## src/rtl/memc_lane_responder.sv

```systemverilog
// memc_lane_responder
// -------------------
// Memory-controller responder for one PE lane's streaming-op DMA port. It
// arbitrates DMA write and read requests onto a single-port lane SRAM. Read
// data comes back through a small credit-limited FIFO that honours the DMA
// pause signal.
//
// Build option:
//   MEMC_RESP_RR_ARB_EN  defined   -> round-robin write/read arbitration
//                        undefined -> fixed write priority (default)
//
// Ports:
//   clk, reset_poweron                 lane clock, synchronous active-high reset
//   dma__memc__write_valid/_address/_data, memc__dma__write_ready
//                                      DMA write request channel
//   dma__memc__read_valid/_address, memc__dma__read_ready
//                                      DMA read request channel
//   dma__memc__read_pause              DMA cannot take return data this cycle
//   memc__dma__read_data/_data_valid   read return (valid means consumed)
//   memc__sram__enable/_write/_address/_write_data
//                                      SRAM strobe, all zero when idle
//   sram__memc__read_data              SRAM data, valid the cycle after a read
module memc_lane_responder #(
    parameter int DATA_WIDTH = 32,
    parameter int ADDR_WIDTH = 12,
    parameter int FIFO_DEPTH = 4
) (
    input  logic                  clk,
    input  logic                  reset_poweron,
    input  logic                  dma__memc__write_valid,
    input  logic [ADDR_WIDTH-1:0] dma__memc__write_address,
    input  logic [DATA_WIDTH-1:0] dma__memc__write_data,
    output logic                  memc__dma__write_ready,
    input  logic                  dma__memc__read_valid,
    input  logic [ADDR_WIDTH-1:0] dma__memc__read_address,
    output logic                  memc__dma__read_ready,
    input  logic                  dma__memc__read_pause,
    output logic [DATA_WIDTH-1:0] memc__dma__read_data,
    output logic                  memc__dma__read_data_valid,
    output logic                  memc__sram__enable,
    output logic                  memc__sram__write,
    output logic [ADDR_WIDTH-1:0] memc__sram__address,
    output logic [DATA_WIDTH-1:0] memc__sram__write_data,
    input  logic [DATA_WIDTH-1:0] sram__memc__read_data
);

    localparam int PTR_W = (FIFO_DEPTH > 1) ? $clog2(FIFO_DEPTH) : 1;
    localparam int CNT_W = PTR_W + 1;
    localparam logic [CNT_W:0] DEPTH_C = (CNT_W + 1)'(FIFO_DEPTH);

    logic [PTR_W-1:0]      wr_ptr_q, wr_ptr_d;
    logic [PTR_W-1:0]      rd_ptr_q, rd_ptr_d;
    logic [CNT_W-1:0]      count_q, count_d;
    logic                  inflight_q, inflight_d;
    logic [DATA_WIDTH-1:0] fifo_mem [FIFO_DEPTH];

    logic           fifo_empty, fifo_full;
    logic [CNT_W:0] occupancy;
    logic           rd_credit;
    logic           wr_req, rd_req;
    logic           grant_wr, grant_rd;
    logic           push, pop;

    assign fifo_empty = (count_q == '0);
    assign fifo_full  = (count_q == CNT_W'(FIFO_DEPTH));

    // A read accepted last cycle already owns a FIFO slot even though its data
    // has not been pushed yet, so it counts against the credit.
    assign occupancy = {1'b0, count_q} + {{CNT_W{1'b0}}, inflight_q};
    assign rd_credit = (occupancy < DEPTH_C);

    assign wr_req = dma__memc__write_valid && !reset_poweron;
    assign rd_req = dma__memc__read_valid && rd_credit && !reset_poweron;

`ifdef MEMC_RESP_RR_ARB_EN
    localparam logic ARB_WR = 1'b0;
    localparam logic ARB_RD = 1'b1;

    logic arb_ptr_q, arb_ptr_d;
    logic contended;

    // Only a contended cycle consults or moves the pointer.
    assign contended = wr_req && rd_req;
    assign grant_wr  = wr_req && (!contended || (arb_ptr_q == ARB_WR));
    assign grant_rd  = rd_req && (!contended || (arb_ptr_q == ARB_RD));
    assign arb_ptr_d = contended ? ~arb_ptr_q : arb_ptr_q;

    always_ff @(posedge clk) begin
        if (reset_poweron) begin
            arb_ptr_q <= ARB_WR;
        end else begin
            arb_ptr_q <= arb_ptr_d;
        end
    end
`else
    assign grant_wr = wr_req;
    assign grant_rd = rd_req && !wr_req;
`endif

    assign memc__dma__write_ready = grant_wr;
    assign memc__dma__read_ready  = grant_rd;

    assign memc__sram__enable     = grant_wr || grant_rd;
    assign memc__sram__write      = grant_wr;
    assign memc__sram__address    = grant_wr ? dma__memc__write_address :
                                    grant_rd ? dma__memc__read_address  : '0;
    assign memc__sram__write_data = grant_wr ? dma__memc__write_data : '0;

    // SRAM data for last cycle's read lands in the FIFO at the end of this one.
    assign push = inflight_q;
    assign pop  = !fifo_empty && !dma__memc__read_pause && !reset_poweron;

    assign memc__dma__read_data_valid = pop;
    // Stale storage is never visible: an empty FIFO presents zero.
    assign memc__dma__read_data = fifo_empty ? '0 : fifo_mem[rd_ptr_q];

    always_comb begin
        inflight_d = grant_rd;
        wr_ptr_d   = push ? (wr_ptr_q + PTR_W'(1)) : wr_ptr_q;
        rd_ptr_d   = pop  ? (rd_ptr_q + PTR_W'(1)) : rd_ptr_q;
        count_d    = count_q;
        case ({push, pop})
            2'b10:   count_d = count_q + CNT_W'(1);
            2'b01:   count_d = count_q - CNT_W'(1);
            default: count_d = count_q;
        endcase
    end

    always_ff @(posedge clk) begin
        if (reset_poweron) begin
            wr_ptr_q   <= '0;
            rd_ptr_q   <= '0;
            count_q    <= '0;
            inflight_q <= 1'b0;
        end else begin
            wr_ptr_q   <= wr_ptr_d;
            rd_ptr_q   <= rd_ptr_d;
            count_q    <= count_d;
            inflight_q <= inflight_d;
            // Credit accounting makes a push into a full FIFO impossible.
            assert (!(push && fifo_full));
        end
    end

    // Storage carries no reset; the pointers and count define what is live.
    always_ff @(posedge clk) begin
        if (push && !reset_poweron) begin
            fifo_mem[wr_ptr_q] <= sram__memc__read_data;
        end
    end

endmodule

```

## config.mk

```make
export PLATFORM = asap7
export DESIGN_NAME = memc_lane_responder
export DESIGN_NICKNAME = d
export VERILOG_FILES = /design/src/rtl/memc_lane_responder.sv
export SDC_FILE = /design/constraint.sdc
export NUM_CORES = 1
export LEC_CHECK = 0
export BUFFER_PORTS_ARGS = -buffer_cell BUFx2_ASAP7_75t_R
export CORE_ASPECT_RATIO = 1.25
export CORE_UTILIZATION = 45
export CORNER = BC
export CTS_BUF_LIST = BUFx4_ASAP7_75t_R
export CTS_CLUSTER_SIZE = 20
export DETAILED_ROUTE_END_ITERATION = 10
export PLACE_DENSITY = 0.69
export SLEW_MARGIN = 20
export SYNTH_ARGS = -nofsm -noshare
export SYNTH_HDL_FRONTEND = slang
export SYNTH_SLANG_ARGS = --single-unit
```

## constraint.sdc

```tcl
# times in ps, capacitances in fF
create_clock -name clk -period 508 [get_ports clk]
set_clock_uncertainty 15 [all_clocks]
set_input_delay 50.8 -clock clk [delete_from_list [all_inputs] [get_ports clk]]
set_output_delay 50.8 -clock clk [all_outputs]
set_load 5 [all_outputs]
```

==> results of run 1 <==
[cell usage in the layout, fill, tap and decap left out, types with 3 or more instances in the layout]
master / synthesis / routed
AND2x2: 4 / 4
XOR2x2: 3 / 3
INVx2: 0 / 4
OA21x2: 33 / 33
AND3x1: 38 / 38
BUFx4: 0 / 18
NOR2x1: 129 / 129
INVx6: 0 / 4
OR3x1: 6 / 6
NAND2x1: 68 / 68
DFFHQNx1: 138 / 137
AO32x1: 12 / 12
AO21x1: 17 / 17
INVx1: 73 / 73
BUFx2: 35 / 206
OA211x2: 64 / 64
AND3x2: 4 / 4
AO21x2: 112 / 112
[report_power, final]
group | internal [mW] | switching, mW
combinational | 0.175 | 0.116
clock | 0.101 | 0.167
sequential | 0.495 | 0.0447
[routing by layer]
layer / routed length [um] / part of all wire (%)
M6: 0 / 0
M2: 731 / 38
M3: 862 / 45
M7: 3 / 0.16
M5: 54 / 2.8
M4: 247 / 13
[layout make-up]
| cell class | instances | area share [%] |
|---|---|---|
| sequential | 138 | 35.2 |
| clock inverter | 14 | 1.07 |
| multi-input combinational | 500 | 42.8 |
| clock buffer | 18 | 1.61 |
| tap | 122 | 3.11 |
| inverter | 73 | 2.79 |
| timing repair buffer | 209 | 13.4 |
[worst reg2reg max path, stage delays in order (launching register included)]
cell and delay [ps]:
DFFHQNx1 62, NOR2x2 17, AND3x2 103, NOR2x1 46, AO21x2 23
[cells by family after synthesis]
| logic type | count (synthesis) |
|---|---|
| and+or+nand+nor | 256 |
| AOI/OAI and AO/OA | 240 |
| buffers and inverters | 140 |
| DFF | 138 |
| xor gates and xnor gates | 4 |
[sequential cells by signal (all words and copies together) (netlist names), named ones only]
register,flops
fifo_mem,128
count_q,3
rd_ptr_q,2
wr_ptr_q,2
inflight_q,1
[path summary, 6_finish.rpt]
kind,start,to,slack (ps),depth (start not counted)
min,sram__memc__read_data[2],fifo_mem[3][2],7,3
max,flip-flop,memc__dma__read_data[30],97,4
max reg2reg,inflight_q,fifo_mem[2][17],241,4
min reg2reg,rd_ptr_q[0],flip-flop,33,2
[per-stage QoR]
stage                     total power, mW  worst slack (ps)
after CTS                            1.10               131
after global placement              0.840               194
after floorplan                     0.790               280
final                                1.10              97.0
after detailed placement            0.841               197
after global routing                 1.13               100
[timing repair]
action                     4_1_cts  5_1_grt
setup endpoints to repair        0        0
hold endpoints to repair       129        0
gates resized for setup          0        0
hold buffers                    33        0
==> summary.txt, run 1 <==
Run status
  • Status: completed

Placement
  • Post-place instance area: ~110 um^2
  • Placed cells: a little over 1000
  • DP HPWL: roughly 1.2 mm
  • Port Buffer Count: 173
  • Routability congestion estimate from global placement: 0.583

Routing
  • DR vias: about 6900
  • Starting DRT DRC Count: approximately 150
  • Routed Wire Length: approximately 1.9 mm
  • Antenna-violating nets left: 0
  • Pre-Repair DR Iteration Count: 4
  • Avg WL per Cell: 1.77 um
  • DRC Markers: 0
  • Via density: between 6 and 7

Yosys
  • Most numerous cell in the Yosys netlist: DFFHQNx1
  • Commonest cells in the synthesized netlist: DFFHQNx1 (138), NOR2x1 (129), AO21x2 (112), INVx1 (73), NAND2x1 (68)
  • Area leader, netlist: DFFHQNx1
  • Sequential share of the synthesized area: between 30% and 40%
  • Syn avg cell area: 0.129 um^2
  • Dominant synthesized flop cell: DFFHQNx1
  • Area of the mapped netlist: 101 um^2
  • Post-synth cell types: 28
  • Synth area leaders: DFFHQNx1 (40%), AO21x2 (11%), NOR2x1 (11%)
  • Fraction of the mapped netlist area in simple logic gates: 22.7%
  • Yosys warns: 1
  • Post-synthesis adder-cell area fraction: 0%
  • Largest family of logic cells by synthesized area: compound AO/OA/AOI/OAI gates
  • Post-Syn Instances: ~800
  • Flops & latches, synth: between 100 and 150
  • Syn Nets: roughly 870
  • Post-synthesis xor/xnor area fraction: 0.637%
  • Async S/R FF share, synth: 0%
  • Post-synth top area share: about two fifths
  • Post-synthesis compound-gate area fraction: about 25%

Cells and area
  • Share of layout cells above drive strength 1: between 40% and 50%
  • Post-Layout Cell Count: 1074
  • Seq. cell area: roughly 40 um^2
  • Fillers: approximately 1200
  • Finished Cell Area: ~110 um^2
  • Ant diodes: 0
  • Final #Nets: 1032
  • Area Overhead vs Synth: 13.6%
  • Final core occ: between 50% and 60%
  • Area of the multi-input gates: roughly 49 um^2

Timing
  • Actual slew at the worst max-slew pin: 241 ps
  • Max_slew headroom: about a quarter
  • Crit path time final: between 400 and 500 ps
  • Fmax: 2430 MHz
  • Max Slew Vio Count: 0
  • Fin crit share: 80.9%
  • Final Hold Viols: 0
  • Final setup TNS: 0 ps
  • # setup viols final: 0
  • Hold Slack: between 7 and 8 ps
  • RSZ-0062 raised after global routing: false

Die
  • Initial core utilization: a little under half
  • Die span in y: roughly 19 um
  • Row Count: a little over 60
  • # IOs: around 170
  • Core ar.: 220 um^2
  • Die width: roughly 15 um
  • Die area: between 200 and 300 um^2

Clock tree
  • TritonCTS Buffers: 17
  • Root Buffer: BUFx4
  • CTS H-Tree Depth: 4
  • CTS tree: built
  • Postcts setup bufs: 0
  • Worst skew pair latency: 55 ps
  • Clock transition at path regs: roughly 19 ps
  • CTS Sinks: approximately 140
  • Bufs on Longest Clock Path: 2

Global route
  • M2 Usage GRT: 16.7%
  • First-pass GRT wire length: roughly 3 mm
  • M4 Use GR: around 5.5%
  • GR Util M3: 15.5%
  • Global route hottest layer: M2
  • Total gr overflow: 0
  • Gr usage total: 8.15%
  • Largest net degree at the start of global routing: 81
  • Vias in the first global route: between 6000 and 7000

Power
  • Leak Pwr: approximately 73 nW
  • Worst vdd ir: 2.66 mV
  • PD cells: between 9000 and 10000 mW/mm^2

Critical path
  • Critical path type: flip-flop to output port
  • Crit path largest cell delay: between 90 and 100 ps
  • Required @ worst endpoint: between 400 and 500 ps
  • Crit. End Element: output port
  • CP arrival: about 350 ps
  • CP max-delay cell: DFFHQNx3
  • CP bufs+invs: 2
  • Crit start category: flip-flop
  • Crit-path max FO: 80
  • Delay-heaviest family, CP: flip-flops
  • Crit path cell chain: BUFx6f > OA211x2 > OA21x2 > BUFx2

Min path
  • Hold/Removal Path Class: input pin to flip-flop

Flow run
  • Max-cap violation count: 0
(Power assumes the default switching activity.)
==> inputs of run 2 (changes only) <==
--- a/config.mk
+++ b/config.mk
@@ -12,7 +12,7 @@
 export CTS_BUF_LIST = BUFx4_ASAP7_75t_R
 export CTS_CLUSTER_SIZE = 20
 export DETAILED_ROUTE_END_ITERATION = 10
-export PLACE_DENSITY = 0.69
+export PLACE_DENSITY = 0.72
 export SLEW_MARGIN = 20
 export SYNTH_ARGS = -nofsm -noshare
 export SYNTH_HDL_FRONTEND = slang
==> constraint.sdc (replaced) <==
# times in ps, capacitances in fF
create_clock -name clk -period 340 [get_ports clk]
set_clock_uncertainty 15 [all_clocks]
set_input_delay 34 -clock clk [delete_from_list [all_inputs] [get_ports clk]]
set_output_delay 34 -clock clk [all_outputs]
set_load 5 [all_outputs]
==> run 2 against run 1 <==
Effect of this change:
- hold slack got worse by 4.9 ps
- non-clock buffer count increased by 67
- utilization increased by 3.5 points
- total power increased by 56%
- sequential power increased by 49%
- worst setup slack got worse by 65 ps
- die area unchanged
- first-iteration DRC count increased by 50%
- final area increased by 6.7%
- critical endpoint is now memc__dma__read_data[17]
==> summary.txt, run 2 (synthesized netlist as in run 1, its figures left out) <==
Run status
  • Status: completed (unchanged)

Timing
  • Max Slew Vio Count: 0 (unchanged)
  • Final setup TNS: 0 ps (unchanged)
  • Fin crit share: between 90% and 100%
  • Actual slew at the worst max-slew pin: 149 ps (was 241 ps)
  • Setup ws final: 31.8 ps (was 97.0 ps)
  • Max_slew headroom: 53.6% (was 24.8%)
  • Crit path time final: about 310 ps
  • Fmax: about 3200 MHz
  • Hold Slack: 2.40 ps (was 7.25 ps)
  • # setup viols final: 0 (unchanged)
  • RSZ-0062 raised after global routing: false (unchanged)
  • Final Hold Viols: 0 (unchanged)

Placement
  • Placed cells: 1022 (was 1009)
  • Post-place instance area: 110 um^2 (was 109 um^2)
  • Pre-CTS WS: 95.3 ps (was 197 ps)
  • DP HPWL: 1.33 mm (was 1.21 mm)
  • Port Buffer Count: 173 (unchanged)
  • Routability congestion estimate from global placement: 0.558 (was 0.583)

Routing
  • Starting DRT DRC Count: 224 (was 149)
  • DR vias: 7264 (was 6872)
  • Antenna-violating nets left: 0 (unchanged)
  • Routed Wire Length: 2.02 mm (was 1.90 mm)
  • DRC Markers: 0 (unchanged)
  • Via density: 6.37 (was 6.40)
  • Pre-Repair DR Iteration Count: 4 (unchanged)
  • Avg WL per Cell: 1.77 um (about the same)

Global route
  • Gr usage total: 8.68% (was 8.15%)
  • First-pass GRT wire length: 3.23 mm (was 3.01 mm)
  • Total gr overflow: 0 (unchanged)
  • Vias in the first global route: 6902 (was 6530)
  • Largest net degree at the start of global routing: 65 (was 81)

Cells and area
  • Commonest non-fill, non-tap cell in the layout: BUFx2 (unchanged)
  • Ant diodes: 0 (unchanged)
  • Final #Nets: 1099 (was 1032)
  • Largest register FFs: 128 (unchanged)
  • Reg with most FFs: fifo_mem (unchanged)
  • Area Overhead vs Synth: 21.2% (was 13.6%)
  • Final core occ: 55.5% (was 52.0%)
  • Most frequent cells in the layout: BUFx2 (260), DFFHQNx1 (137), NOR2x1 (129), AO21x2 (112), INVx1 (73) (was BUFx2 (206), DFFHQNx1 (137), NOR2x1 (129), AO21x2 (112), INVx1 (73))
  • Post-Layout Cell Count: 1141 (was 1074)
  • Finished Cell Area: 122 um^2 (was 114 um^2)
  • Biggest regs: fifo_mem (128), count_q (3) (unchanged)
  • Share of layout cells above drive strength 1: 52.3% (was 48.9%)

Critical path
  • CP endpoint: memc__dma__read_data[17] (was memc__dma__read_data[30])
  • CP bufs+invs: 2 (unchanged)
  • Critical path type: flip-flop to output port (unchanged)
  • Crit path largest cell delay: 90 ps (was 95 ps)
  • Origin of the critical flop-to-flop path: inflight_q (unchanged)
  • Crit start category: flip-flop (unchanged)
  • Reg2reg end: fifo_mem[0][4] (was fifo_mem[2][17])
  • Delay-heaviest family, CP: flip-flops (unchanged)
  • Crit path cell chain: BUFx3 > NAND2x1 > OA211x2 > OA21x2 > BUFx2 (was BUFx6f > OA211x2 > OA21x2 > BUFx2)
  • CP arrival: 259 ps (was 345 ps)
  • Crit-path max FO: 33 (was 80)
  • Required @ worst endpoint: 291 ps (was 442 ps)
  • R2r setup slk: 114 ps (was 241 ps)
  • Length in cells of the worst reg-to-reg path: 6 (was 4)
  • CP Depth: 5 (was 4)
  • Crit. End Element: output port (unchanged)
  • CP max-delay cell: DFFHQNx3 (unchanged)

Clock tree
  • CTS H-Tree Depth: 4 (unchanged)
  • Clock transition at path regs: 24 ps (was 19 ps)
  • CTS tree: built (unchanged)
  • Bufs on Longest Clock Path: 2 (unchanged)
  • Worst skew pair latency: 56 ps (was 55 ps)
  • Root Buffer: BUFx4 (unchanged)
  • CTS Sinks: 138 (unchanged)
  • TritonCTS Buffers: 17 (unchanged)

Power
  • Total Power: 1.72 mW (was 1.10 mW)
  • Sw frac: 31.6% (was 29.8%)
  • Combinational share of power: 26.5% (about the same)
  • PD cells: 14100 mW/mm^2 (was 9610 mW/mm^2)
  • Worst vdd ir: 4.13 mV (was 2.66 mV)
  • Switch Pwr: 0.543 mW (was 0.328 mW)
  • Clk network pwr share: 26.6% (was 24.4%)
  • Int Pwr: 1.17 mW (was 0.771 mW)
  • Leak Pwr: 78.3 nW (was 73.2 nW)
  • Sequential group share of total power: 46.9% (was 49.1%)

Min path
  • Hold/Removal Path Class: input pin to flip-flop (unchanged)

Die
  • Die span in y: 18.7 um (unchanged)
  • Die area: 288 um^2 (unchanged)
  • Row Count: 61 (unchanged)
  • Die width: 15.4 um (unchanged)
  • # IOs: 174 (unchanged)
  • Core ar.: 220 um^2 (unchanged)
  • Initial core utilization: 45.8% (unchanged)

Flow run
  • Max-cap violation count: 0 (unchanged)
-- run 2: how the worst min path moves through the flow --
| stage | startpoint | endpoint | slack, ps | depth (start not counted) |
|---|---|---|---|---|
| floorplan | sram__memc__read_data[0] | fifo_mem[0][0] | 23 | 1 |
| global placement | rd_ptr_q[0] | flip-flop | 34 | 2 |
| detailed placement | rd_ptr_q[0] | flip-flop | 33 | 2 |
| CTS | sram__memc__read_data[12] | fifo_mem[0][12] | 0.009 | 4 |
| global route | sram__memc__read_data[28] | fifo_mem[1][28] | 0.02 | 4 |
| finish | sram__memc__read_data[3] | fifo_mem[1][3] | 2 | 4 |
-- run 2: power by group through the flow --
stage / Clock [mW] / Sequential, mW / Combinational (mW)
floorplan: 0 / 0.824 / 0.357
global placement: 0 / 0.830 / 0.427
detailed placement: 0 / 0.830 / 0.428
CTS: 0.464 / 0.805 / 0.455
global route: 0.482 / 0.809 / 0.476
finish: 0.457 / 0.805 / 0.456
-- run 2: area by class of cell --
class	instances	area [um^2]
clock buffer	17	1.74
clock inverter	15	3.65
fill	1175	97.7
inverter	73	3.19
multi-input combinational	500	48.9
sequential	138	40.3
tap	122	3.56
timing repair buffer	276	20.7
-- run 2: routing by layer --
layer / track usage, % / part of all wire, % / wire length (um) / vias up
M1: - / - / - / 3048
M2: 18.5 / 39 / 784 / 3763
M3: 16.7 / 46 / 936 / 374
M4: 4.63 / 11 / 224 / 79
M5: 2.89 / 3.6 / 73 / 0
M6: 0 / 0 / 0 / 0
M7: 0 / 0 / 0 / -
-- run 2: timing repair --
action,4_1_cts,5_1_grt
endpoints found under the hold margin,134,11
setup buffers,0,0
gates resized for setup,0,0
hold buffers,81,6
-- run 2: worst min-delay path: stages --
cell and delay, ps:
BUFx2 11, BUFx2 12, BUFx2 14, AO21x2 17
==> inputs of run 3 (changes only) <==
--- a/config.mk
+++ b/config.mk
@@ -12,7 +12,8 @@
 export CTS_BUF_LIST = BUFx4_ASAP7_75t_R
 export CTS_CLUSTER_SIZE = 20
 export DETAILED_ROUTE_END_ITERATION = 10
-export PLACE_DENSITY = 0.72
+export MAX_ROUTING_LAYER = M5
+export PLACE_DENSITY_LB_ADDON = 0.12
 export SLEW_MARGIN = 20
 export SYNTH_ARGS = -nofsm -noshare
 export SYNTH_HDL_FRONTEND = slang
==> constraint.sdc (replaced) <==
# times in ps, capacitances in fF
create_clock -name clk -period 340 [get_ports clk]
set_clock_uncertainty 15 [all_clocks]
set_input_delay 51 -clock clk [delete_from_list [all_inputs] [get_ports clk]]
set_output_delay 51 -clock clk [all_outputs]
set_load 5 [all_outputs]
==> run 3 against run 2 <==
Effect of this change:
- fmax is 3.9% lower
- register-to-register slack worse by 5 ps
- total power is 3.4% lower
- clock-buffer cell count stayed put
- global-route usage is 2.5 points higher
- largest cell class unchanged
- critical path type unchanged
- final cell count is 5.2% lower
- sequential power hardly changed
- sequential share of layout area is 1.7 points higher
- clock power is 9.0% lower
- hold slack better by 4.8 ps
- first-iteration DRC count is 24% lower
==> summary.txt, run 3 (synthesized netlist as in run 1, its figures left out) <==
Critical path
  • Crit path largest cell delay: 59 ps (was 90 ps)
  • Crit start category: flip-flop (unchanged)
  • Crit-path max FO: 32 (was 33)
  • Crit path cell chain: INVx1 > OA211x2 > OA21x2 > BUFx2 (was BUFx3 > NAND2x1 > OA211x2 > OA21x2 > BUFx2)
  • CP arrival: 255 ps (was 259 ps)
  • CP max-delay cell: OA211x2 (was DFFHQNx3)
  • Delay-heaviest family, CP: compound AO/OA/AOI/OAI gates (was flip-flops)
  • Critical path type: flip-flop to output port (unchanged)
  • Crit. End Element: output port (unchanged)
  • Required @ worst endpoint: 274 ps (was 291 ps)
  • CP bufs+invs: 2 (unchanged)

Cells and area
  • Reg with most FFs: fifo_mem (unchanged)
  • Biggest regs: fifo_mem (128), count_q (3) (unchanged)
  • Commonest non-fill, non-tap cell in the layout: BUFx2 (unchanged)
  • Area of the multi-input gates: 48.9 um^2 (unchanged)
  • Final core occ: 52.8% (was 55.5%)
  • Share of layout cells above drive strength 1: 49.4% (was 52.3%)
  • Seq. cell area: 40.3 um^2 (unchanged)
  • Fillers: 1128 (was 1175)
  • Finished Cell Area: 116 um^2 (was 122 um^2)
  • Final #Nets: 1040 (was 1099)
  • Area Overhead vs Synth: 15.3% (was 21.2%)
  • Ant diodes: 0 (unchanged)
  • Largest register FFs: 128 (unchanged)
  • Most frequent cells in the layout: BUFx2 (206), DFFHQNx1 (137), NOR2x1 (129), AO21x2 (112), INVx1 (73) (was BUFx2 (260), DFFHQNx1 (137), NOR2x1 (129), AO21x2 (112), INVx1 (73))

Global route
  • Total gr overflow: 0 (unchanged)
  • Gr usage total: 11.2% (was 8.68%)
  • First-pass GRT wire length: 3.15 mm (was 3.23 mm)
  • Vias in the first global route: 6844 (was 6902)
  • Largest net degree at the start of global routing: 129 (was 65)

Die
  • Die area: 288 um^2 (unchanged)
  • Initial core utilization: 45.8% (unchanged)
  • Core ar.: 220 um^2 (unchanged)
  • # IOs: 174 (unchanged)
  • Row Count: 61 (unchanged)
  • Die span in y: 18.7 um (unchanged)
  • Die width: 15.4 um (unchanged)

Clock tree
  • CTS H-Tree Depth: 4 (unchanged)
  • CTS tree: built (unchanged)
  • Clock transition at path regs: 20 ps (was 24 ps)
  • Bufs on Longest Clock Path: 2 (unchanged)
  • TritonCTS Buffers: 17 (unchanged)
  • CTS Sinks: 138 (unchanged)
  • PostCTS Resize Cnt: 0 (unchanged)
  • Worst skew pair latency: 55 ps (was 56 ps)
  • Postcts setup bufs: 0 (unchanged)
  • Root Buffer: BUFx4 (unchanged)

Timing
  • Setup ws final: 19.3 ps (was 31.8 ps)
  • # setup viols final: 0 (unchanged)
  • Fin crit share: 94.3% (was 90.6%)
  • RSZ-0062 raised after global routing: false (unchanged)
  • Fmax: 3120 MHz (was 3240 MHz)
  • Crit path time final: 321 ps (was 308 ps)
  • Final Hold Viols: 0 (unchanged)
  • Final setup TNS: 0 ps (unchanged)
  • Max Slew Vio Count: 0 (unchanged)
  • Hold Slack: 7.16 ps (was 2.40 ps)
  • Max_slew headroom: 53.4% (was 53.6%)
  • Actual slew at the worst max-slew pin: 149 ps (about the same)

Placement
  • Pre-CTS WS: 79.7 ps (was 95.3 ps)
  • Port Buffer Count: 173 (unchanged)
  • DP HPWL: 1.35 mm (was 1.33 mm)
  • Post-place instance area: 110 um^2 (about the same)
  • Routability congestion estimate from global placement: 0.640 (was 0.558)

Run status
  • Status: completed (unchanged)

Routing
  • DR vias: 6978 (was 7264)
  • Pre-Repair DR Iteration Count: 4 (unchanged)
  • DRC Markers: 0 (unchanged)
  • Antenna-violating nets left: 0 (unchanged)
  • Avg WL per Cell: 1.85 um (was 1.77 um)
  • Starting DRT DRC Count: 170 (was 224)
  • Via density: 6.45 (was 6.37)
  • Routed Wire Length: 2.00 mm (was 2.02 mm)

Flow run
  • Max-cap violation count: 0 (unchanged)

Min path
  • Hold/Removal Path Class: input pin to flip-flop (unchanged)

Power
  • PD cells: 14300 mW/mm^2 (was 14100 mW/mm^2)
  • Leak Pwr: 75.5 nW (was 78.3 nW)
  • Worst vdd ir: 4.12 mV (was 4.13 mV)
-- run 3: timing repair --
item                                    CTS  global route
endpoints found under the setup margin    0             0
endpoints found under the hold margin   129             0
hold buffers                             33             0
-- run 3: tightest hold or removal path, cell delays in order --
cell,delay (ps)
BUFx2,10
BUFx2,14
AO21x1,15
-- run 3: cell type report --
type,count,share of cell area [%]
clock inverter,15,1.45
clock buffer,17,1.50
timing repair buffer,217,14.4
tap,122,3.07
sequential,138,34.7
multi-input combinational,500,42.1
inverter,73,2.75
-- run 3: metrics by stage --
stage,instances,power (mW)
3_5_place_dp,1017,1.26
2_1_floorplan,778,1.18
4_1_cts,1082,1.67
6_report,1082,1.66
5_1_grt,1082,1.71
3_3_place_gp,1017,1.26
-- run 3: layer usage --
layer | global-route usage (%) | vias up | routed length [um]
M7 | - | - | 0
M2 | 19.0 | 3622 | 816
M4 | 3.71 | 53 | 201
M6 | - | 0 | 0
M1 | - | 2930 | -
M5 | 2.40 | 0 | 53
M3 | 16.9 | 373 | 930
-- run 3: where the power goes --
group          switching [mW]  internal (mW)
clock network           0.264          0.152
registers              0.0664          0.738
logic                   0.180          0.259
-- run 3: final timing paths --
kind / startpoint / slack [ps] / cells after the start / end
worst max-delay path: flip-flop / 19 / 4 / memc__dma__read_data[11]
worst min-delay path: sram__memc__read_data[3] / 7 / 3 / fifo_mem[0][3]
worst max register to register: inflight_q / 109 / 5 / fifo_mem[3][10]
worst min register to register: rd_ptr_q[0] / 33 / 2 / flip-flop
